$ cat src/rtl/counter_ctrl_if.sv
// Button inputs and datapath command outputs of counter_ctrl, bundled for the port list.
// inc/dec/clr/tick are single-cycle strobes with no ready: the datapath must accept any cycle they are high.
interface counter_ctrl_if;
  logic [3:0] buttons;
  logic       inc;
  logic       dec;
  logic       clr;
  logic       tick;
  logic [1:0] mode;

  modport master (output buttons, input inc, dec, clr, tick, mode);
  modport slave  (input buttons, output inc, dec, clr, tick, mode);
endinterface

$ cat src/rtl/counter_ctrl.sv
// Button front end, run-mode FSM and auto-step timer driving a 4-bit up/down counter datapath.
// Priority per cycle: clear edge, up edge, down edge, auto-step (auto-step may wait one-deep).
module counter_ctrl #(
  parameter int CYCLES_PER_SECOND = 125_000_000
) (
  input  logic           clk,
  input  logic           rst_n,
  counter_ctrl_if.slave  bus
);

  localparam int            CW   = $clog2(CYCLES_PER_SECOND);
  localparam logic [CW-1:0] LAST = CW'(CYCLES_PER_SECOND - 1);

  typedef enum logic [1:0] {
    IDLE     = 2'b00,
    RUN_UP   = 2'b01,
    RUN_DOWN = 2'b10
  } state_e;

  state_e        state_q, state_d;
  logic [3:0]    sync1_q, sync1_d;
  logic [3:0]    sync2_q, sync2_d;
  logic [3:0]    prev_q, prev_d;
  logic [3:0]    arm_q, arm_d;
  logic [1:0]    fill_q, fill_d;
  logic [CW-1:0] cnt_q, cnt_d;
  logic          pend_q, pend_d;
  logic          inc_q, inc_d;
  logic          dec_q, dec_d;
  logic          clr_q, clr_d;
  logic          tick_q, tick_d;

  logic [3:0]    edges;
  logic          clr_edge, up_edge, dn_edge, mode_edge;
  logic          running, wrap, manual;

  always_comb begin
    sync1_d   = bus.buttons;
    sync2_d   = sync1_q;
    prev_d    = sync2_q;
    fill_d    = (fill_q == 2'd2) ? 2'd2 : fill_q + 2'd1;
    // A bit only arms after the synchronizer holds real post-reset data that is low,
    // so a button held through reset release never looks like a fresh press.
    arm_d     = arm_q | ((fill_q == 2'd2) ? ~sync2_q : 4'b0000);

    edges     = sync2_q & ~prev_q & arm_q;
    up_edge   = edges[0];
    dn_edge   = edges[1];
    mode_edge = edges[2];
    clr_edge  = edges[3];
    manual    = clr_edge | up_edge | dn_edge;

    state_d = state_q;
    if (mode_edge) begin
      case (state_q)
        IDLE:     state_d = RUN_UP;
        RUN_UP:   state_d = RUN_DOWN;
        RUN_DOWN: state_d = IDLE;
        default:  state_d = IDLE;
      endcase
    end

    running = (state_q != IDLE);
    wrap    = running && (cnt_q == LAST) && !mode_edge && !clr_edge;

    if (!running || mode_edge || clr_edge) begin
      cnt_d = '0;
    end else if (wrap) begin
      cnt_d = '0;
    end else begin
      cnt_d = cnt_q + CW'(1);
    end

    tick_d = wrap;
    inc_d  = 1'b0;
    dec_d  = 1'b0;
    clr_d  = 1'b0;
    pend_d = pend_q;

    if (clr_edge) begin
      clr_d = 1'b1;
    end else if (up_edge) begin
      inc_d = 1'b1;
    end else if (dn_edge) begin
      dec_d = 1'b1;
    end else if (!mode_edge && (pend_q || wrap)) begin
      // If a fresh auto-step meets a pending one, only one issues; the other is discarded.
      inc_d = (state_q == RUN_UP);
      dec_d = (state_q == RUN_DOWN);
    end

    if (mode_edge || clr_edge) begin
      pend_d = 1'b0;
    end else if (manual) begin
      pend_d = pend_q | wrap;
    end else if (pend_q || wrap) begin
      pend_d = 1'b0;
    end
  end

  always_ff @(posedge clk) begin
    if (!rst_n) begin
      state_q <= IDLE;
      sync1_q <= '0;
      sync2_q <= '0;
      prev_q  <= '0;
      arm_q   <= '0;
      fill_q  <= '0;
      cnt_q   <= '0;
      pend_q  <= 1'b0;
      inc_q   <= 1'b0;
      dec_q   <= 1'b0;
      clr_q   <= 1'b0;
      tick_q  <= 1'b0;
    end else begin
      state_q <= state_d;
      sync1_q <= sync1_d;
      sync2_q <= sync2_d;
      prev_q  <= prev_d;
      arm_q   <= arm_d;
      fill_q  <= fill_d;
      cnt_q   <= cnt_d;
      pend_q  <= pend_d;
      inc_q   <= inc_d;
      dec_q   <= dec_d;
      clr_q   <= clr_d;
      tick_q  <= tick_d;
    end
  end

  assign bus.inc  = inc_q;
  assign bus.dec  = dec_q;
  assign bus.clr  = clr_q;
  assign bus.tick = tick_q;
  assign bus.mode = state_q;

endmodule

$ cat src/flat_wrapper.sv
// flat-port wrapper written by rule: the top's interface ports become plain ports
module counter_ctrl_flat 
#(
  parameter int CYCLES_PER_SECOND = 125_000_000
)
  (clk, rst_n, bus_buttons, bus_inc, bus_dec, bus_clr, bus_tick, bus_mode);
  counter_ctrl_if bus_i ();
  input  logic clk;
  input  logic rst_n;
  input wire logic [$bits(bus_i.buttons)-1:0] bus_buttons;
  output wire logic [$bits(bus_i.inc)-1:0] bus_inc;
  output wire logic [$bits(bus_i.dec)-1:0] bus_dec;
  output wire logic [$bits(bus_i.clr)-1:0] bus_clr;
  output wire logic [$bits(bus_i.tick)-1:0] bus_tick;
  output wire logic [$bits(bus_i.mode)-1:0] bus_mode;
  assign bus_i.buttons = bus_buttons;
  assign bus_inc = bus_i.inc;
  assign bus_dec = bus_i.dec;
  assign bus_clr = bus_i.clr;
  assign bus_tick = bus_i.tick;
  assign bus_mode = bus_i.mode;
  counter_ctrl #(.CYCLES_PER_SECOND(CYCLES_PER_SECOND)) u_core (.clk(clk), .rst_n(rst_n), .bus(bus_i));
endmodule
$ cat config.mk
export PLATFORM = asap7
export DESIGN_NAME = counter_ctrl_flat
export DESIGN_NICKNAME = d
export VERILOG_FILES = /design/src/rtl/counter_ctrl_if.sv /design/src/rtl/counter_ctrl.sv /design/src/flat_wrapper.sv
export SDC_FILE = /design/constraint.sdc
export NUM_CORES = 1
export LEC_CHECK = 0
export BUFFER_PORTS_ARGS = -buffer_cell BUFx2_ASAP7_75t_R
export CELL_PAD_IN_SITES_DETAIL_PLACEMENT = 0
export CELL_PAD_IN_SITES_GLOBAL_PLACEMENT = 1
export CORE_MARGIN = 0.75
export CORE_UTILIZATION = 49
export CORNER = TC
export DETAILED_ROUTE_END_ITERATION = 7
export PLACE_DENSITY = 0.85
export SLEW_MARGIN = 30
export SYNTH_ARGS = -nofsm -noshare
export SYNTH_HDL_FRONTEND = slang
export SYNTH_SLANG_ARGS = --single-unit
$ cat constraint.sdc
# times in ps, capacitances in fF
create_clock -name clk -period 400 [get_ports clk]
set_clock_uncertainty 5 [all_clocks]
set_input_delay 40 -clock clk [delete_from_list [all_inputs] [get_ports clk]]
set_output_delay 40 -clock clk [all_outputs]
set_load 0.5 [all_outputs]
==> impl_metrics.ini, run 1 <==
[timing]
fmax_mhz = 2800
tns_ps = 0
worst_pin_slew_ps = 84.0
rsz0062_at_grt = no
max_slew_margin = 0.737
final-hold-violation-count = 0
setup_viol = 0
min_period_ps = 357
drv_slew = 0
timing.hold.ws_ps = 9.98
fin_crit_sh = 0.891

[detailed_routing]
m4_length_microns = 26
dr.pass1.iters = 4
vias = 1984
wl_m3_microns = 213
viasPerCell = 6.28
drtIter0Drc = 51
wirelength_m2_microns = 202
wl_per_cell_microns = 1.43
antenna_left = 0
drc = 0
drt_wl_total_microns = 451

[hold_path]
min_path_type = input port to register
hold_end = u_core.fill_q[0]
hold_start = rst_n
worstHoldPathCells = 2

[setup_path]
cp_max_fo = 24
path_class = register to register
crit_required_ps = 458
path_depth = 5
cpLargestDelayFamily = simple AND/OR/NAND/NOR gates
cp_cell_sequence = OR5x1, OR2x2, OR5x1, OA21x2, OA211x2
critPathBufInv = 0
crit_top_cell = OR5x1
r2r-end = u_core.cnt_q[24]
rr_startpoint = u_core.cnt_q[0]
regToRegSetupSlack_ps = 43
r2r_cells = 5
cp-end-kind = register
cp.arrival_ps = 415
critPathSlowestCell = DFFHQNx1
slowest_delay_ps = 76
critPathLaunchType = register

[place]
dpl.hpwl_microns = 339
gp_congestion = 0.576
numPortBuffers = 11

[run_status]
outcome = finished, final reports clean

[power_and_ir_drop]
p_leak_nw = 30.4
power_per_cell_area_nw_per_um2 = 6890
ir_drop_v = 0.00180
p_total_mw = 0.247

[floorplanning]
die_h_microns = 9.61
initial_core_util = 0.508
die_x_microns = 9.61
core_sq_um = 63.4
io_pins = 12
num_rows = 29
die_area_sq_um = 92.3

[final_layout]
drive_gt1_frac = 0.298
n_antenna_cell = 0
multi_input_area_sq_um = 15.3
nNetsFinal = 263
regArea_sq_um = 15.2
syn_to_final_growth_pct = 11.4
nFillCells = 336

[clock_tree]
path_clk_slew_ps = 54
cts_root_buf = BUFx2
cts_tree = built
cts_made_buffers = 5
htree_levels = 2
cts_setup_buffers = 0
clk_path_buf_depth = 2
cts.sinks = 52
hold_buffers = 8
clk_latency_ps = 61
cts.repair.resized = 0

[synth]
synth_warnings = 1
avgSynthCellArea_sq_um = 0.135
syn_nets = 244
yosysUniqueCellTypes = 26
synth_cells = 238
ys_seq_area_frac = 0.471
synth.ff_latch_count = 52
synth_area_sq_um = 32.2

[global_routing]
grt_use_m3 = 0.122
grt_pass1_vias = 1787
busiest_layer = M2
grt-ovfl-total = 0
grt_max_degree = 25
grt_first_pass_wirelength_microns = 760
m4_usage = 0.0224
track_usage = 0.0652
use_m2 = 0.156

[job]
drv_cap = 0
synth_stat cells (all sizes together):
master / count / area [sq um]
OR3: 16 / 1.40
INV: 26 / 1.14
OR4: 5 / 0.510
OA211: 9 / 1.05
DFFHQN: 52 / 15.2
AND3: 22 / 1.92
XOR2: 2 / 0.321
OAI21: 9 / 1.05
XNOR2: 2 / 0.321
NAND2: 14 / 1.22
AO32: 1 / 0.117
AND2: 20 / 1.75
AO31: 1 / 0.233
BUF: 8 / 0.656
OA21: 6 / 0.612
NOR2: 12 / 1.05
AOI211: 2 / 0.350
OR2: 8 / 0.700
NOR3: 2 / 0.321
OA31: 1 / 0.219
AND5: 3 / 0.350
AO21: 6 / 0.525
AND4: 7 / 0.714
OR5: 3 / 0.350
NAND3: 1 / 0.160
worst max path at each step:
stage | start | to | slack (ps)
2_1_floorplan | u_core.cnt_q[0] | u_core.cnt_q[12] | 79
3_3_place_gp | u_core.cnt_q[0] | u_core.cnt_q[24] | 52
3_5_place_dp | u_core.cnt_q[0] | u_core.cnt_q[22] | 50
4_1_cts | u_core.cnt_q[0] | u_core.cnt_q[24] | 45
5_1_grt | u_core.cnt_q[0] | u_core.cnt_q[22] | 34
6_report | u_core.cnt_q[0] | u_core.cnt_q[24] | 43
state kept, by name, summed over array words and instances, names as in the netlist:
name,cells
u_core.prev_d,4
u_core.cnt_q,27
u_core.bus.inc,1
u_core.bus.clr,1
u_core.prev_q,4
u_core.arm_q,4
u_core.bus.mode,2
u_core.bus.dec,1
u_core.bus.tick,1
u_core.pend_q,1
u_core.sync1_q,4
u_core.fill_q,2
through the flow:
step                      instances  worst slack (ps)   util  area [sq um]
after detailed placement        300              50.1  0.538          34.1
after global placement          300              51.9  0.538          34.1
after floorplan                 238              78.6      -          32.2
final                           316              43.4  0.566          35.9
after global routing            316              33.6  0.566          35.9
after CTS                       316              44.7  0.566          35.9
metal layers:
metal  share of wire  up-vias
M5             0.020        0
M1                 -      850
M4             0.058       11
M6                 0        0
M7                 0        -
M3              0.47       70
M2              0.45     1053
report_power, final:
group	switching (mW)	total, mW	internal (mW)
clock network	0.0561	0.0754	0.0194
logic	0.00577	0.0131	0.00727
registers	0.00196	0.159	0.157
cells by family after synthesis:
logic type,share of synthesized area
compound gates,0.129
simple gates,0.325
flops,0.471
buf+inv,0.0557
xor+xnor,0.0199
cell usage in the layout (no fill, tap or decap), types with 7 or more instances in the layout:
| cell type | synthesis | final |
|---|---|---|
| DFFHQNx1 | 52 | 52 |
| INVx1 | 26 | 26 |
| BUFx2 | 7 | 24 |
| AND3x1 | 22 | 22 |
| AND2x2 | 20 | 20 |
| OR3x1 | 16 | 16 |
| NAND2x1 | 14 | 14 |
| NOR2x1 | 12 | 12 |
| OAI21x1 | 9 | 9 |
| OA211x2 | 9 | 9 |
| OR2x2 | 8 | 8 |
| AND4x1 | 7 | 7 |
cell type report:
type	count	area share
clock buffers	5	0.0102
clock inverters	3	0.0220
inverters	26	0.0317
multi-input cells	152	0.425
flip-flops and latches	52	0.423
well taps	58	0.0472
repair buffers	20	0.0411
No activity file was read; power rests on OpenSTA's default activity.
==> inputs of run 2 (changes only) <==
--- a/config.mk
+++ b/config.mk
@@ -12,7 +12,9 @@
 export CORE_UTILIZATION = 49
 export CORNER = TC
 export DETAILED_ROUTE_END_ITERATION = 7
+export HOLD_SLACK_MARGIN = 15.0
 export PLACE_DENSITY = 0.85
+export REMOVE_ABC_BUFFERS = 1
 export SLEW_MARGIN = 30
 export SYNTH_ARGS = -nofsm -noshare
 export SYNTH_HDL_FRONTEND = slang
==> run 2 against run 1 <==
Net effect:
- critical path type unchanged
- setup slack lost 0.62 ps
- critical path depth is the same
- cell area grew 1.3%
- fmax shrank 0.17%
- largest cell class unchanged
- global-route usage grew 0.43 points
- die area is the same
- worst hold slack gained 16 ps
- final cell count grew 1.6%
- via count grew 6.4%
- critical endpoint is now u_core.cnt_q[12]
- clock power grew 29%
- power grew 9.2%
==> impl_metrics.ini, run 2 (synthesized netlist as in run 1, its figures left out) <==
[final_layout]
syn_to_final_growth_pct = 12.8
regArea_sq_um = 15.2
layout_commonest_cell = DFFHQNx1
n_antenna_cell = 0
nFillCells = 326
final_cells = 321
multi_input_area_sq_um = 15.3
nNetsFinal = 268
drive_gt1_frac = 0.312
largest_register_ffs = 27
most-common-layout-cells = DFFHQNx1 (52), BUFx2 (29), INVx1 (26)
top_register = u_core.cnt_q

[setup_path]
cp_max_fo = 24
crit_start = u_core.cnt_q[0]
r2r_cells = 5
crit_required_ps = 459
regToRegSetupSlack_ps = 43
r2r-end = u_core.cnt_q[12]
cp.arrival_ps = 416
cp-end-kind = register
path_class = register to register
rr_startpoint = u_core.cnt_q[0]
critPathLaunchType = register

[run_status]
outcome = finished, final reports clean

[clock_tree]
htree_levels = 2
cts_made_buffers = 5
path_clk_slew_ps = 55
cts.sinks = 52
cts_setup_buffers = 0
cts_tree = built
clk_latency_ps = 62
cts_root_buf = BUFx2
clk_path_buf_depth = 2

[floorplanning]
num_rows = 29
die_h_microns = 9.61
initial_core_util = 0.508
io_pins = 12
die_area_sq_um = 92.3
core_sq_um = 63.4
die_x_microns = 9.61

[detailed_routing]
dr.pass1.iters = 2
antenna_left = 0
drt_wl_total_microns = 481
viasPerCell = 6.57
vias = 2110
drtIter0Drc = 39
drc = 0
wl_per_cell_microns = 1.50

[place]
dpl.hpwl_microns = 342
placedCellCount = 300
numPortBuffers = 11
gp_congestion = 0.581
post-place-ws_ps = 47.5

[timing]
worst_pin_slew_ps = 82.3
rsz0062_at_grt = no
drv_slew = 0
tns_ps = 0
final-hold-violation-count = 0
setup_viol = 0
min_period_ps = 357
final.setup.worst_slack_ps = 42.8
fin_crit_sh = 0.893
fmax_mhz = 2800
max_slew_margin = 0.743

[global_routing]
grt_first_pass_wirelength_microns = 815
grt_pass1_vias = 1909
track_usage = 0.0695
grt_max_degree = 25
grt-ovfl-total = 0

[hold_path]
min_path_type = input port to register
hold_end = u_core.fill_q[0]
hold_start = rst_n
worstHoldPathCells = 3

[power_and_ir_drop]
ir_drop_v = 0.00211
p_leak_nw = 31.4
power_per_cell_area_nw_per_um2 = 7420

[job]
drv_cap = 0
==> run 2: cell count changes in the layout (fill, tap and decap cells not counted) <==
cell and delta:
BUFx24 +1, BUFx2 +5, INVx5 +1, INVx6 -1, CKINVDCx5p33 -1
==> run 2: repair_timing <==
| action | in CTS | in global routing |
|---|---|---|
| gates resized for setup | 0 | 0 |
| endpoints found under the hold margin | 13 | 0 |
| hold buffers | 13 | 0 |
==> run 2: worst max-delay path: stages (launching register included) <==
cell and delay, ps:
DFFHQNx1 77, OR5x1 60, OR2x2 37, OR5x1 61
OA21x2 60, OA211x2 57
==> run 2: area by class of cell <==
type | count | share of cell area
multi-input combinational | 152 | 0.420
sequential | 52 | 0.417
timing repair buffer | 25 | 0.0506
tap | 58 | 0.0465
inverter | 26 | 0.0313
clock buffer | 6 | 0.0221
clock inverter | 2 | 0.0124
==> run 2: metal layers <==
metal	track usage	wire, microns	vias up
M7	0	0	-
M6	0	0	0
M5	0.0267	16	0
M4	0.0192	32	18
M3	0.123	217	103
M2	0.173	214	1129
M1	-	-	860
==> run 2: power by group <==
group / internal (mW) / total, mW / switching (mW)
Sequential: 0.157 / 0.159 / 0.00200
Combinational: 0.00789 / 0.0139 / 0.00603
Clock: 0.0418 / 0.0972 / 0.0554
==> run 2: per-stage QoR <==
step / instance area, sq um / power [mW] / util / hold WS (ps)
4_1_cts: 36.3 / 0.270 / 0.573 / 25.2
3_5_place_dp: 34.1 / 0.178 / 0.538 / 44.7
5_1_grt: 36.3 / 0.276 / 0.573 / 24.9
6_report: 36.3 / 0.270 / 0.573 / 26.0
2_1_floorplan: 31.6 / 0.175 / - / 38.1
3_3_place_gp: 34.1 / 0.177 / 0.538 / 44.2
==> run 2: how the worst max path moves through the flow <==
stage	end	slack [ps]	cells past startpoint
finish	u_core.cnt_q[12]	43	5
global route	u_core.cnt_q[12]	30	5
CTS	u_core.cnt_q[18]	43	5
detailed placement	u_core.cnt_q[22]	48	5
global placement	u_core.cnt_q[12]	51	5
floorplan	u_core.cnt_q[19]	65	5
==> inputs of run 3 (changes only) <==
--- a/config.mk
+++ b/config.mk
@@ -12,7 +12,9 @@
 export CORE_UTILIZATION = 49
 export CORNER = TC
 export DETAILED_ROUTE_END_ITERATION = 7
+export GPL_TIMING_DRIVEN = 0
 export HOLD_SLACK_MARGIN = 15.0
+export MAX_ROUTING_LAYER = M5
 export PLACE_DENSITY = 0.85
 export REMOVE_ABC_BUFFERS = 1
 export SLEW_MARGIN = 30
==> run 3 against run 2 <==
Net effect:
- largest cell class unchanged
- highest routed layer unchanged
- sequential cell count did not move
- critical endpoint is now u_core.cnt_q[19]
- largest power group unchanged
- power fell by 7.5%
- critical path type unchanged
- sequential share of layout area rose by 0.70 points
==> impl_metrics.ini, run 3 (synthesized netlist as in run 1, its figures left out) <==
[run_status]
outcome = finished, final reports clean

[floorplanning]
core_sq_um = 63.4
die_area_sq_um = 92.3
num_rows = 29
die_h_microns = 9.61
initial_core_util = 0.508
io_pins = 12
die_x_microns = 9.61

[clock_tree]
path_clk_slew_ps = 56
cts_setup_buffers = 0
cts_root_buf = BUFx2
cts_tree = built
cts_made_buffers = 5
clk_latency_ps = 62
clk_path_buf_depth = 2
cts.sinks = 52
hold_buffers = 13
htree_levels = 2
cts.repair.resized = 0

[hold_path]
min_path_type = input port to register
worstHoldPathCells = 3

[detailed_routing]
drc = 0
m4_length_microns = 18
drtIter0Drc = 39
drt_wl_total_microns = 483
wl_m3_microns = 229
dr.pass1.iters = 4
wl_per_cell_microns = 1.51
wirelength_m2_microns = 218
antenna_left = 0
viasPerCell = 6.31
vias = 2020

[final_layout]
top_register = u_core.cnt_q
layout_commonest_cell = DFFHQNx1
design_area_sq_um = 35.7
largest_register_ffs = 27
most-common-layout-cells = DFFHQNx1 (52), BUFx2 (29), INVx1 (26)
final_cells = 320
drive_gt1_frac = 0.309
syn_to_final_growth_pct = 11.0
nFillCells = 341
n_antenna_cell = 0
regArea_sq_um = 15.2
nNetsFinal = 267
multi_input_area_sq_um = 15.3

[setup_path]
critPathBufInv = 0
cp_max_fo = 12
slowest_delay_ps = 89
cpLargestDelayFamily = simple AND/OR/NAND/NOR gates
path_depth = 5
cp.arrival_ps = 432
critPathLaunchType = register
r2r_cells = 5
crit_top_cell = OR5x1
critPathSlowestCell = OR5x1
cp-end-kind = register
cp_cell_sequence = OR5x1, OR5x1, OR3x1, OA211x2, AND2x2
crit_required_ps = 465
path_class = register to register

[global_routing]
grt_first_pass_wirelength_microns = 832
grt-ovfl-total = 0
grt_pass1_vias = 1936
grt_max_degree = 25
track_usage = 0.0929

[place]
gp_congestion = 0.572
dpl.hpwl_microns = 338
placed_cell_area_sq_um = 34.0
placedCellCount = 299
numPortBuffers = 11

[timing]
setup_viol = 0
rsz0062_at_grt = no
fin_crit_sh = 0.915
tns_ps = 0
final-hold-violation-count = 0
min_period_ps = 366
worst_pin_slew_ps = 95.7
max_slew_margin = 0.701
fmax_mhz = 2730
drv_slew = 0

[power_and_ir_drop]
power_per_cell_area_nw_per_um2 = 6980
p_leak_nw = 30.7
ir_drop_v = 0.00155

[job]
drv_cap = 0
## run 3: cell count changes in the layout (fill, tap and decap cells not counted)
cell	change
BUFx24	-1
BUFx3	-1
CKINVDCx6p67	-1
INVx5	-1
INVx6	+2
INVx8	+1
## run 3: final timing paths
path / start / end / slack [ps]
worst max-delay path: u_core.cnt_q[0] / u_core.cnt_q[19] / 34
worst min register to register: u_core.sync1_q[2] / u_core.prev_d[2] / 44
worst max register to register: u_core.cnt_q[0] / u_core.cnt_q[19] / 34
worst min-delay path: rst_n / u_core.fill_q[0] / 26
## run 3: metal layers
layer,GRT usage,share of wire
M6,-,0
M4,0.0155,0.037
M7,-,0
M2,0.170,0.45
M3,0.136,0.47
M5,0.0267,0.033
## run 3: area by class of cell
class,instances,share of cell area
clock inverters,3,0.0106
clock buffers,5,0.0102
flip-flops and latches,52,0.424
multi-input cells,152,0.427
inverters,26,0.0318
well taps,58,0.0473
repair buffers,24,0.0490
## run 3: report_power, final
part | leakage [nW] | internal (mW) | switching [mW]
logic | 18.3 | 0.00789 | 0.00605
registers | 11.5 | 0.157 | 0.00200
clock network | 0.853 | 0.0193 | 0.0576
total | 30.7 | 0.184 | 0.0657
## run 3: through the flow
step / hold slack, ps / utilization / worst slack (ps) / total power [mW]
floorplan: 38.1 / - / 64.7 / 0.175
global placement: 44.2 / 0.537 / 35.4 / 0.177
detailed placement: 44.3 / 0.537 / 35.8 / 0.177
CTS: 23.3 / 0.563 / 33.8 / 0.251
global route: 22.5 / 0.563 / 21.6 / 0.256
finish: 25.6 / 0.563 / 33.9 / 0.250
## run 3: worst reg2reg max path, stage by stage, from the launching register on
cell and delay (ps):
DFFHQNx1 77, OR5x1 61, OR5x1 90, OR3x1 68, OA211x2 53, AND2x2 21
